File: src/rtl/dbuf_deglitch.sv
// -----------------------------------------------------------------------------
// dbuf_deglitch
//
// Multi-channel digital input buffer for the stepdown control path. Each
// channel synchronises an asynchronous flag into the CELCLK domain, then holds
// back output transitions with a programmable per-channel delay:
//   mode 00  pass        : output follows the synchronised input immediately
//   mode 01  deglitch    : both edges must persist dly+1 sampled cycles
//   mode 10  rise-delay  : only 0->1 edges are delayed
//   mode 11  fall-delay  : only 1->0 edges are delayed
// A one-cycle registered pulse on rise/fall marks every output change.
//
// Ports
//   CELCLK           clock (single domain)
//   CELRST           synchronous, active-high reset
//   CELV/CELG/SUB    supply/ground/substrate, connectivity only
//   i    [NCH]       asynchronous raw inputs
//   mode [2*NCH]     channel k mode at mode[2k+1:2k]
//   dly  [CNT_W*NCH] channel k delay at dly[CNT_W*k +: CNT_W]
//   o    [NCH]       filtered, registered outputs
//   rise [NCH]       one-cycle pulse after o[k] goes 0->1
//   fall [NCH]       one-cycle pulse after o[k] goes 1->0
// -----------------------------------------------------------------------------
module dbuf_deglitch #(
  parameter int             NCH         = 4,
  parameter int             CNT_W       = 6,
  parameter int             SYNC_STAGES = 2,
  parameter logic [NCH-1:0] RESET_VAL   = '0
) (
  input  logic                 CELCLK,
  input  logic                 CELRST,
  input  logic                 CELV,
  input  logic                 CELG,
  input  logic                 SUB,
  input  logic [NCH-1:0]       i,
  input  logic [2*NCH-1:0]     mode,
  input  logic [CNT_W*NCH-1:0] dly,
  output logic [NCH-1:0]       o,
  output logic [NCH-1:0]       rise,
  output logic [NCH-1:0]       fall
);

  // Supply pins exist for netlist connectivity only.
  logic unused_supply;
  assign unused_supply = &{1'b0, CELV, CELG, SUB};

  for (genvar k = 0; k < NCH; k++) begin : g_ch
    logic [SYNC_STAGES-1:0] sync_q;
    logic [CNT_W-1:0]       cnt_q;
    logic                   o_q;
    logic                   rise_q;
    logic                   fall_q;
    logic                   s;
    logic [1:0]             md;
    logic [CNT_W-1:0]       dk;
    logic [CNT_W-1:0]       d;

    assign s  = sync_q[SYNC_STAGES-1];
    assign md = mode[2*k +: 2];
    assign dk = dly[CNT_W*k +: CNT_W];

    // Effective delay for the transition currently pending (s != o). In the
    // asymmetric modes the direction is given by the level s is heading to.
    always_comb begin
      d = '0;
      case (md)
        2'b00:   d = '0;
        2'b01:   d = dk;
        2'b10:   d = s ? dk : '0;
        2'b11:   d = s ? '0 : dk;
        default: d = '0;
      endcase
    end

    // The >= compare lets a lowered dly (or a switch to a faster mode) finish
    // a pending transition on the next edge. cnt stops at d, and d never
    // exceeds 2^CNT_W-1, so the counter cannot wrap.
    always_ff @(posedge CELCLK) begin
      if (CELRST) begin
        sync_q <= {SYNC_STAGES{RESET_VAL[k]}};
        o_q    <= RESET_VAL[k];
        cnt_q  <= '0;
        rise_q <= 1'b0;
        fall_q <= 1'b0;
      end else begin
        sync_q <= {sync_q[SYNC_STAGES-2:0], i[k]};
        rise_q <= 1'b0;
        fall_q <= 1'b0;
        if (s == o_q) begin
          // Input is back at (or still at) the output level: a glitch, if
          // any, is discarded and the next excursion counts from zero.
          cnt_q <= '0;
        end else if (cnt_q >= d) begin
          o_q    <= s;
          cnt_q  <= '0;
          rise_q <= s;
          fall_q <= ~s;
        end else begin
          cnt_q <= cnt_q + {{(CNT_W-1){1'b0}}, 1'b1};
        end
      end
    end

    assign o[k]    = o_q;
    assign rise[k] = rise_q;
    assign fall[k] = fall_q;
  end

endmodule

File: config.mk
export PLATFORM = asap7
export DESIGN_NAME = dbuf_deglitch
export DESIGN_NICKNAME = d
export VERILOG_FILES = /design/src/rtl/dbuf_deglitch.sv
export SDC_FILE = /design/constraint.sdc
export NUM_CORES = 1
export LEC_CHECK = 0
export BUFFER_PORTS_ARGS = -buffer_cell BUFx2_ASAP7_75t_R
export CAP_MARGIN = 20
export CORE_ASPECT_RATIO = 1.75
export CORE_MARGIN = 1.2
export CORE_UTILIZATION = 49
export CORNER = BC
export CTS_CLUSTER_DIAMETER = 40
export CTS_CLUSTER_SIZE = 25
export DETAILED_ROUTE_END_ITERATION = 16
export PLACE_DENSITY = 0.83
export SYNTH_ARGS = -nofsm -noshare
export SYNTH_HDL_FRONTEND = slang
export SYNTH_SLANG_ARGS = --single-unit
File: constraint.sdc
# times in ps, capacitances in fF
create_clock -name CELCLK -period 155 [get_ports CELCLK]
set_input_delay 38.75 -clock CELCLK [delete_from_list [all_inputs] [get_ports CELCLK]]
set_output_delay 38.75 -clock CELCLK [all_outputs]
set_load 5 [all_outputs]
==> results of run 1 <==
==> flip-flops by register name (all words and copies together) (netlist names) <==
signal,count
g_ch.sync_q,8
g_ch.cnt_q,24
g_ch.o_q,4
g_ch.rise_q,4
g_ch.fall_q,4
==> cell type report <==
cell class | instances | share of cell area (%)
Clock buffer | 7 | 1.66
Inverter | 17 | 1.88
Multi-Input combinational cell | 140 | 38.3
Sequential cell | 44 | 31.8
Tap cell | 74 | 5.35
Timing Repair Buffer | 103 | 21.0
==> cell usage after synthesis (5+ instances only) <==
| cell | instances |
|---|---|
| AO21x1 | 5 |
| XOR2x2 | 12 |
| AND2x2 | 19 |
| NAND2x1 | 12 |
| AND3x1 | 15 |
| INVx1 | 17 |
| AO22x1 | 8 |
| BUFx2 | 13 |
| NOR2x1 | 12 |
| DFFHQNx1 | 44 |
| OR2x2 | 8 |
| OR3x1 | 8 |
| AND3x2 | 9 |
==> through the flow <==
stage	utilization, %	hold WS (ps)	power (W)
detailed placement	65.8	33.1	0.000546
global placement	65.8	33.0	0.000545
floorplan	-	32.8	0.000505
finish	69.2	7.75	0.000761
CTS	68.8	7.01	0.000762
global route	69.2	5.29	0.000779
==> logic make-up after synthesis <==
| group | count (synthesis) | synth area share [%] |
|---|---|---|
| simple gates | 91 | 28.6 |
| flops | 44 | 43.2 |
| compound gates | 34 | 14.8 |
| buf+inv | 30 | 5.69 |
| xor+xnor | 12 | 6.47 |
| fa+ha+maj | 3 | 1.32 |
==> power by group <==
group | leakage (nW) | internal (W) | switching, W
Combinational | 21.1 | 0.0000572 | 0.0000407
Clock | 0.489 | 0.0000955 | 0.000130
Sequential | 7.22 | 0.000432 | 0.00000461
==> path summary, 6_finish.rpt <==
check / slack (ps) / end
min: 8 / g_ch[1].sync_q[0]
max reg2reg: -7 / g_ch[1].cnt_q[3]
min reg2reg: 30 / g_ch[2].sync_q[1]
max: -7 / g_ch[1].cnt_q[3]
==> routing by layer <==
layer	share of wire (%)	global-route usage, %	up-vias
M7	0	0	-
M6	0	0	0
M5	6.4	3.51	0
M4	8.6	2.72	30
M3	52	13.6	86
M2	32	10.1	1066
M1	-	-	918
==> critical path: stages (launching register included) <==
cell,delay (ps)
DFFHQNx1,45
AO22x1,18
AO22x1,15
AO221x2,21
AND4x2,32
AND3x2,22
==> timing repair <==
action / in CTS / in global routing
hold buffers: 0 / 0
setup endpoints to repair: 36 / 37
pin swaps: 11 / 6
resized for setup: 11 / 1
setup buffers: 10 / 2
==> flow_summary.toml, run 1 <==
[outcome]
status = "complete, but fails checks"
violations = "setup timing"

[final_layout]
area_delta_synth_final_pct = 35.7
multi_input_area_um2 = 15.5
nFillCells = 311
drive_gt1_share_pct = 60.1
stdcell_count = 385
final_cell_mix = "55 x BUFx3, 52 x BUFx2, 44 x DFFHQNx1"
layout_commonest_cell = "BUFx3"
stdcell_area_um2 = 40.3
antenna_cells = 0
register_area_um2 = 12.8
finalNetCount = 352

[synthesis]
yosysSeqAreaShare_pct = 43.2
syn-cell-area_um2 = 29.7
synth_top_cell_by_area = "DFFHQNx1"
synth-seq-cells = 44
synth_top_area_share_pct = 43.2
syn-num-nets = 255
synth_area_leaders = "DFFHQNx1 43%, XOR2x2 6.5%, AND2x2 5.6%"
synthArstFlopShare_pct = 0
synth_cell_types = 23
syn_area_per_cell_um2 = 0.139
synth_warnings = 1
synthFlopType = "DFFHQNx1"
postSynthCellCount = 214

[floorplanning]
fp.dieArea_um2 = 105
io_pins = 53
row_count = 37
start_util_pct = 51.0
die_h_um = 12.7
coreArea_um2 = 58.3
die_w_um = 8.29

[hold_path]
min_path_cells = 2
hold_start = "i[1]"
hp-class = "input pin to flip-flop"

[routing]
drt_first_iter_violations = 34
wl_m3_um = 262
wl_m4_um = 43
wl_m2_um = 161
viasPerCell = 5.45
drc = 0
finalWirelength_um = 500
via_count = 2100
ant_nets = 0
wl_per_cell_um = 1.30
drtPass1Iterations = 2

[clocking]
cts.sinks = 44
cts_root_buffer = "BUFx2"
cts_max_level = 2
cts_tree = "done"
clkLatencyLatePin_ps = 40
clockBufferDepth = 2
numCtsBuffers = 5
path_clk_slew_ps = 27

[global_route]
grt_pass1_wl_um = 844
grt_usage_pct = 6.15
grt_overflow = 0
grt_pass1_vias = 2183
grt_max_degree = 13

[sta]
worst_slew_pin_slew_ps = 44.7
period_needed_ps = 162
final_hold_viol_count = 0
tns_ps = -92.0
slew_viol_final = 0
rsz0062_at_grt = "true"
fmax_mhz = 6190
clock_skew_ps = 3.82
max_slew_margin_pct = 86.0
fin_ws_ps = -6.52
fin_crit_sh_pct = 104
setup_violations = 26

[power]
vdd_ir_drop_max_mv = 10.4
p_leak_nw = 28.8
power_density_nw_per_um2 = 18900

[placed_design]
dpl.cell_count = 368
placed_cell_area_um2 = 38.4
dp_worst_setup_slack_ps = -18.8
dp_hpwl_um = 413
gp_congestion = 0.515
io_buffers = 49

[critical_path]
reg2reg_from = "g_ch[1].cnt_q[1]"
endpoint_kind = "flip-flop"
start_kind = "flip-flop"
crit_type = "flip-flop to flip-flop"
ff2ff_path_depth = 5
crit_arrival_ps = 194
cp_max_fo = 6
startpoint = "g_ch[1].cnt_q[1]"
critPathRequiredTime_ps = 187

[job]
cap_violations = 0
Note: power is estimated with default switching activity, not from simulation.
==> inputs of run 2 (changes only) <==
- MAX_ROUTING_LAYER: unset -> M5
==> run 2 against run 1 <==
Effect of this change:
- global-route usage rose by 2.0 points
- sequential share of layout area fell by 0.31 points
- the flow still finishes with violations (setup timing)
- first-iteration DRC count fell by 21%
- cell area rose by 0.98%
- core utilization rose by 0.68 points
- critical endpoint is now g_ch[2].cnt_q[3]
- worst setup slack got worse by 1.1 ps
- critical path depth did not move
- highest routed layer unchanged
==> flow_summary.toml, run 2 (synthesis results as in run 1) <==
[global_route]
grt_overflow = 0
grt_usage_pct = 8.16
grt_pass1_wl_um = 874
grt_pass1_vias = 2194
grt_max_degree = 15

[final_layout]
area_delta_synth_final_pct = 37.0
largest_reg_flops = 24
layout_commonest_cell = "BUFx3"
final_cell_mix = "57 x BUFx3, 50 x BUFx2, 44 x DFFHQNx1"
drive_gt1_share_pct = 60.3
top_register = "g_ch.cnt_q"
finalNetCount = 352
antenna_cells = 0
top_regs = "g_ch.cnt_q: 24 flops, g_ch.sync_q: 8 flops"

[floorplanning]
io_pins = 53
fp.dieArea_um2 = 105
die_h_um = 12.7
coreArea_um2 = 58.3
start_util_pct = 51.0
die_w_um = 8.29
row_count = 37

[placed_design]
io_buffers = 49
dp_hpwl_um = 418
gp_congestion = 0.526
dp_worst_setup_slack_ps = -20.1

[critical_path]
start_kind = "flip-flop"
crit_type = "flip-flop to flip-flop"
endpoint_kind = "flip-flop"
slowest_delay_ps = 48
ff2ff_path_depth = 5
cp_num_buf_inv = 0
path_cells = "OA211x2 > AO221x1 > AO21x2 > AND4x2 > AND3x1"
r2r_slack_ps = -8
reg2reg_from = "g_ch[2].cnt_q[4]"
slowest_stage = "DFFHQNx1"
crit_arrival_ps = 198
critPathRequiredTime_ps = 190
cp_max_fo = 6
r2r_end = "g_ch[2].cnt_q[3]"
critPathTopFamily = "compound AO/OA/AOI/OAI gates"

[routing]
drt_first_iter_violations = 27
ant_nets = 0
drtPass1Iterations = 2
wl_per_cell_um = 1.32
finalWirelength_um = 510
drc = 0
via_count = 2073
viasPerCell = 5.37

[sta]
final_hold_viol_count = 0
holdWs_ps = 6.51
slew_viol_final = 0
fin_crit_sh_pct = 105
clock_skew_ps = 4.62
fin_ws_ps = -7.60
worst_slew_pin_slew_ps = 44.9
fmax_mhz = 6150
max_slew_margin_pct = 86.0
tns_ps = -139
rsz0062_at_grt = "true"
setup_violations = 32
period_needed_ps = 163

[clocking]
clkLatencyLatePin_ps = 42
cts_max_level = 2
cts_root_buffer = "BUFx2"
path_clk_slew_ps = 30
cts_tree = "done"
numCtsBuffers = 5
cts.sinks = 44
holdBufCountCts = 0
clockBufferDepth = 2

[power]
vdd_ir_drop_max_mv = 16.7
p_total_w = 0.000859
p_leak_nw = 29.2
power_density_nw_per_um2 = 21100

[outcome]
status = "complete, but fails checks"
violations = "setup timing"

[hold_path]
hold_start = "i[1]"
min_path_cells = 2
hp-class = "input pin to flip-flop"
min_to = "g_ch[1].sync_q[0]"

[job]
cap_violations = 0
## run 2: report_power, final
part           internal [W]  switching [W]  total (W)
registers          0.000433     0.00000499   0.000438
logic             0.0000566      0.0000404  0.0000970
clock network      0.000177       0.000147   0.000325
total              0.000667       0.000192   0.000859
## run 2: how the worst max path moves through the flow
stage | startpoint | end | slack (ps) | cells after the start
4_1_cts | g_ch[3].cnt_q[1] | g_ch[3].cnt_q[3] | -8 | 5
2_1_floorplan | g_ch[0].cnt_q[1] | g_ch[0].cnt_q[3] | -15 | 5
3_3_place_gp | dly[7] | g_ch[1].cnt_q[3] | -18 | 6
6_report | g_ch[2].cnt_q[4] | g_ch[2].cnt_q[3] | -8 | 5
3_5_place_dp | dly[7] | g_ch[1].cnt_q[3] | -20 | 6
5_1_grt | g_ch[3].cnt_q[1] | g_ch[3].cnt_q[3] | -12 | 5
## run 2: timing repair
item | 4_1_cts | 5_1_grt
cloned | 0 | 0
hold endpoints to repair | 0 | 0
setup endpoints to repair | 39 | 40
pin swaps | 13 | 1
setup buffers | 9 | 4
resized for setup | 8 | 4
## run 2: per-stage QoR
stage | utilization (%) | cells | area [µm²]
2_1_floorplan | - | 214 | 29.7
5_1_grt | 69.9 | 386 | 40.7
3_3_place_gp | 65.7 | 367 | 38.3
6_report | 69.9 | 386 | 40.7
3_5_place_dp | 65.7 | 367 | 38.3
4_1_cts | 69.1 | 382 | 40.2
## run 2: final cells by class
cell class                 count  area [µm²]
sequential                    44        12.8
inverter                      17       0.758
multi-input combinational    140        15.5
tap                           74        2.16
clock inverter                 1      0.0729
timing repair buffer         103        8.41
fill                         326        17.5
clock buffer                   7        1.04
## run 2: per-layer routing
| metal | GRT usage [%] | routed length (µm) | vias to the layer above |
|---|---|---|---|
| M1 | - | - | 919 |
| M2 | 10.4 | 164 | 1050 |
| M3 | 14.4 | 283 | 73 |
| M4 | 2.49 | 35 | 31 |
| M5 | 2.77 | 26 | 0 |
| M6 | - | 0 | 0 |
| M7 | - | 0 | - |
==> inputs of run 3 (changes only) <==
- CORE_UTILIZATION: 49 -> 45
- PLACE_DENSITY: 0.83 -> 0.78
- clock period: 155 -> 135 ps (I/O delays scaled with it)
==> run 3 against run 2 <==
Effect of this change:
- non-clock buffer count increased by 9
- fmax shrank 0.78%
- global-route usage down 0.30 points
- die area increased by 6.7%
- count of clock-buffer cells in the layout did not move
- largest cell class unchanged
- the flow still finishes with violations (setup timing)
- combinational power increased by 20%
- critical path depth unchanged
- core utilization decreased by 5.3 points
==> flow_summary.toml, run 3 (synthesis results as in run 1) <==
[global_route]
grt_pass1_wl_um = 882
grt_usage_pct = 7.85
grt_max_degree = 13
grt_pass1_vias = 2248
grt_overflow = 0

[critical_path]
ff2ff_path_depth = 5
r2r_slack_ps = -29
crit_type = "flip-flop to flip-flop"
reg2reg_from = "g_ch[3].cnt_q[1]"
endpoint_kind = "flip-flop"
r2r_end = "g_ch[3].cnt_q[4]"
path_cells = "AO22x1 > AO22x1 > AO221x2 > AND4x2 > AND3x2"
cp_max_fo = 6
critPathRequiredTime_ps = 166
slowest_delay_ps = 45
cp_common_cell = "AO22x1"
crit_arrival_ps = 195
start_kind = "flip-flop"
slowest_stage = "DFFHQNx1"

[clocking]
clockBufferDepth = 2
path_clk_slew_ps = 27
clkLatencyLatePin_ps = 39
cts_root_buffer = "BUFx2"
numCtsBuffers = 5
cts_tree = "done"
cts_max_level = 2
cts.sinks = 44

[final_layout]
antenna_cells = 0
final_cell_mix = "69 x BUFx3, 43 x BUFx2, 43 x DFFHQNx1"
drive_gt1_share_pct = 62.5
stdcell_count = 398
top_register = "g_ch.cnt_q"
finalNetCount = 361
final_util_pct = 64.6
top_regs = "g_ch.cnt_q: 24 flops, g_ch.sync_q: 8 flops"
area_delta_synth_final_pct = 39.6
layout_commonest_cell = "BUFx3"
largest_reg_flops = 24

[floorplanning]
die_w_um = 8.54
io_pins = 53
fp.dieArea_um2 = 112
coreArea_um2 = 64.3
die_h_um = 13.2
row_count = 39
start_util_pct = 46.3

[power]
power_density_nw_per_um2 = 20500
pwr-share-clk_pct = 27.5
p_leak_nw = 30.8
intPower_w = 0.000650
p_sw_w = 0.000201
seq_power_share_pct = 58.9
vdd_ir_drop_max_mv = 6.28
switching_share_pct = 23.7
pwr-share-comb_pct = 13.6

[sta]
period_needed_ps = 164
slew_viol_final = 0
rsz0062_at_grt = "true"
clock_skew_ps = 3.31
setup_violations = 44
fin_ws_ps = -28.9
fmax_mhz = 6100
tns_ps = -897
max_slew_margin_pct = 87.3
fin_crit_sh_pct = 121
worst_slew_pin_slew_ps = 40.6
holdWs_ps = 3.11
final_hold_viol_count = 0

[hold_path]
hp-class = "input pin to flip-flop"
min_path_cells = 2
min_to = "g_ch[0].sync_q[0]"
hold_start = "i[0]"

[routing]
via_count = 2135
drtPass1Iterations = 3
finalWirelength_um = 531
drc = 0
drt_first_iter_violations = 25
viasPerCell = 5.36
ant_nets = 0
wl_per_cell_um = 1.33

[outcome]
violations = "setup timing"
status = "complete, but fails checks"

[placed_design]
dpl.cell_count = 373
dp_worst_setup_slack_ps = -35.7
io_buffers = 49
gp_congestion = 0.537
dp_hpwl_um = 425

[job]
cap_violations = 0
[run 3: power groups by stage]
stage,registers [W],logic [W],clock network [W]
2_1_floorplan,0.000524,0.0000560,0
3_3_place_gp,0.000521,0.000104,0
3_5_place_dp,0.000521,0.000105,0
4_1_cts,0.000501,0.000114,0.000238
5_1_grt,0.000502,0.000120,0.000250
6_report,0.000502,0.000116,0.000234
[run 3: worst max path at each step]
stage | startpoint | end | slack (ps)
3_3_place_gp | dly[1] | g_ch[0].cnt_q[3] | -34
3_5_place_dp | dly[1] | g_ch[0].cnt_q[3] | -36
2_1_floorplan | g_ch[0].cnt_q[1] | g_ch[0].cnt_q[3] | -35
5_1_grt | g_ch[3].cnt_q[1] | g_ch[3].cnt_q[4] | -32
6_report | g_ch[3].cnt_q[1] | g_ch[3].cnt_q[4] | -29
4_1_cts | g_ch[3].cnt_q[1] | g_ch[3].cnt_q[4] | -29
[run 3: what timing repair did]
item	4_1_cts	5_1_grt
setup buffers	15	2
hold buffers	0	1
resized for setup	28	3
setup endpoints to repair	48	48
pin swaps	20	15
hold endpoints to repair	0	1
[run 3: area by class of cell]
cell class | instances | area, µm²
Inverter | 17 | 0.802
Fill cell | 364 | 22.7
Sequential cell | 44 | 12.8
Timing Repair Buffer | 112 | 9.54
Tap cell | 78 | 2.27
Multi-Input combinational cell | 140 | 15.5
Clock buffer | 7 | 0.598
[run 3: routing by layer]
layer  routed length (µm)  GRT usage [%]  vias to the layer above
M5                     26           2.98                        0
M4                     30           1.92                       27
M7                      0              -                        -
M3                    296           13.8                       59
M1                      -              -                      936
M6                      0              -                        0
M2                    177           10.2                     1113
[run 3: per-stage QoR]
stage | cell area (µm²) | total power, W
floorplan | 29.7 | 0.000580
global placement | 38.6 | 0.000625
detailed placement | 38.6 | 0.000626
CTS | 41.1 | 0.000853
global route | 41.5 | 0.000873
finish | 41.5 | 0.000851
[run 3: worst max-delay path: cells and delay by family, from the launching register on]
family          cells  cell delay [ps]
compound gates      3               56
simple gates        2               54
flops               1               45
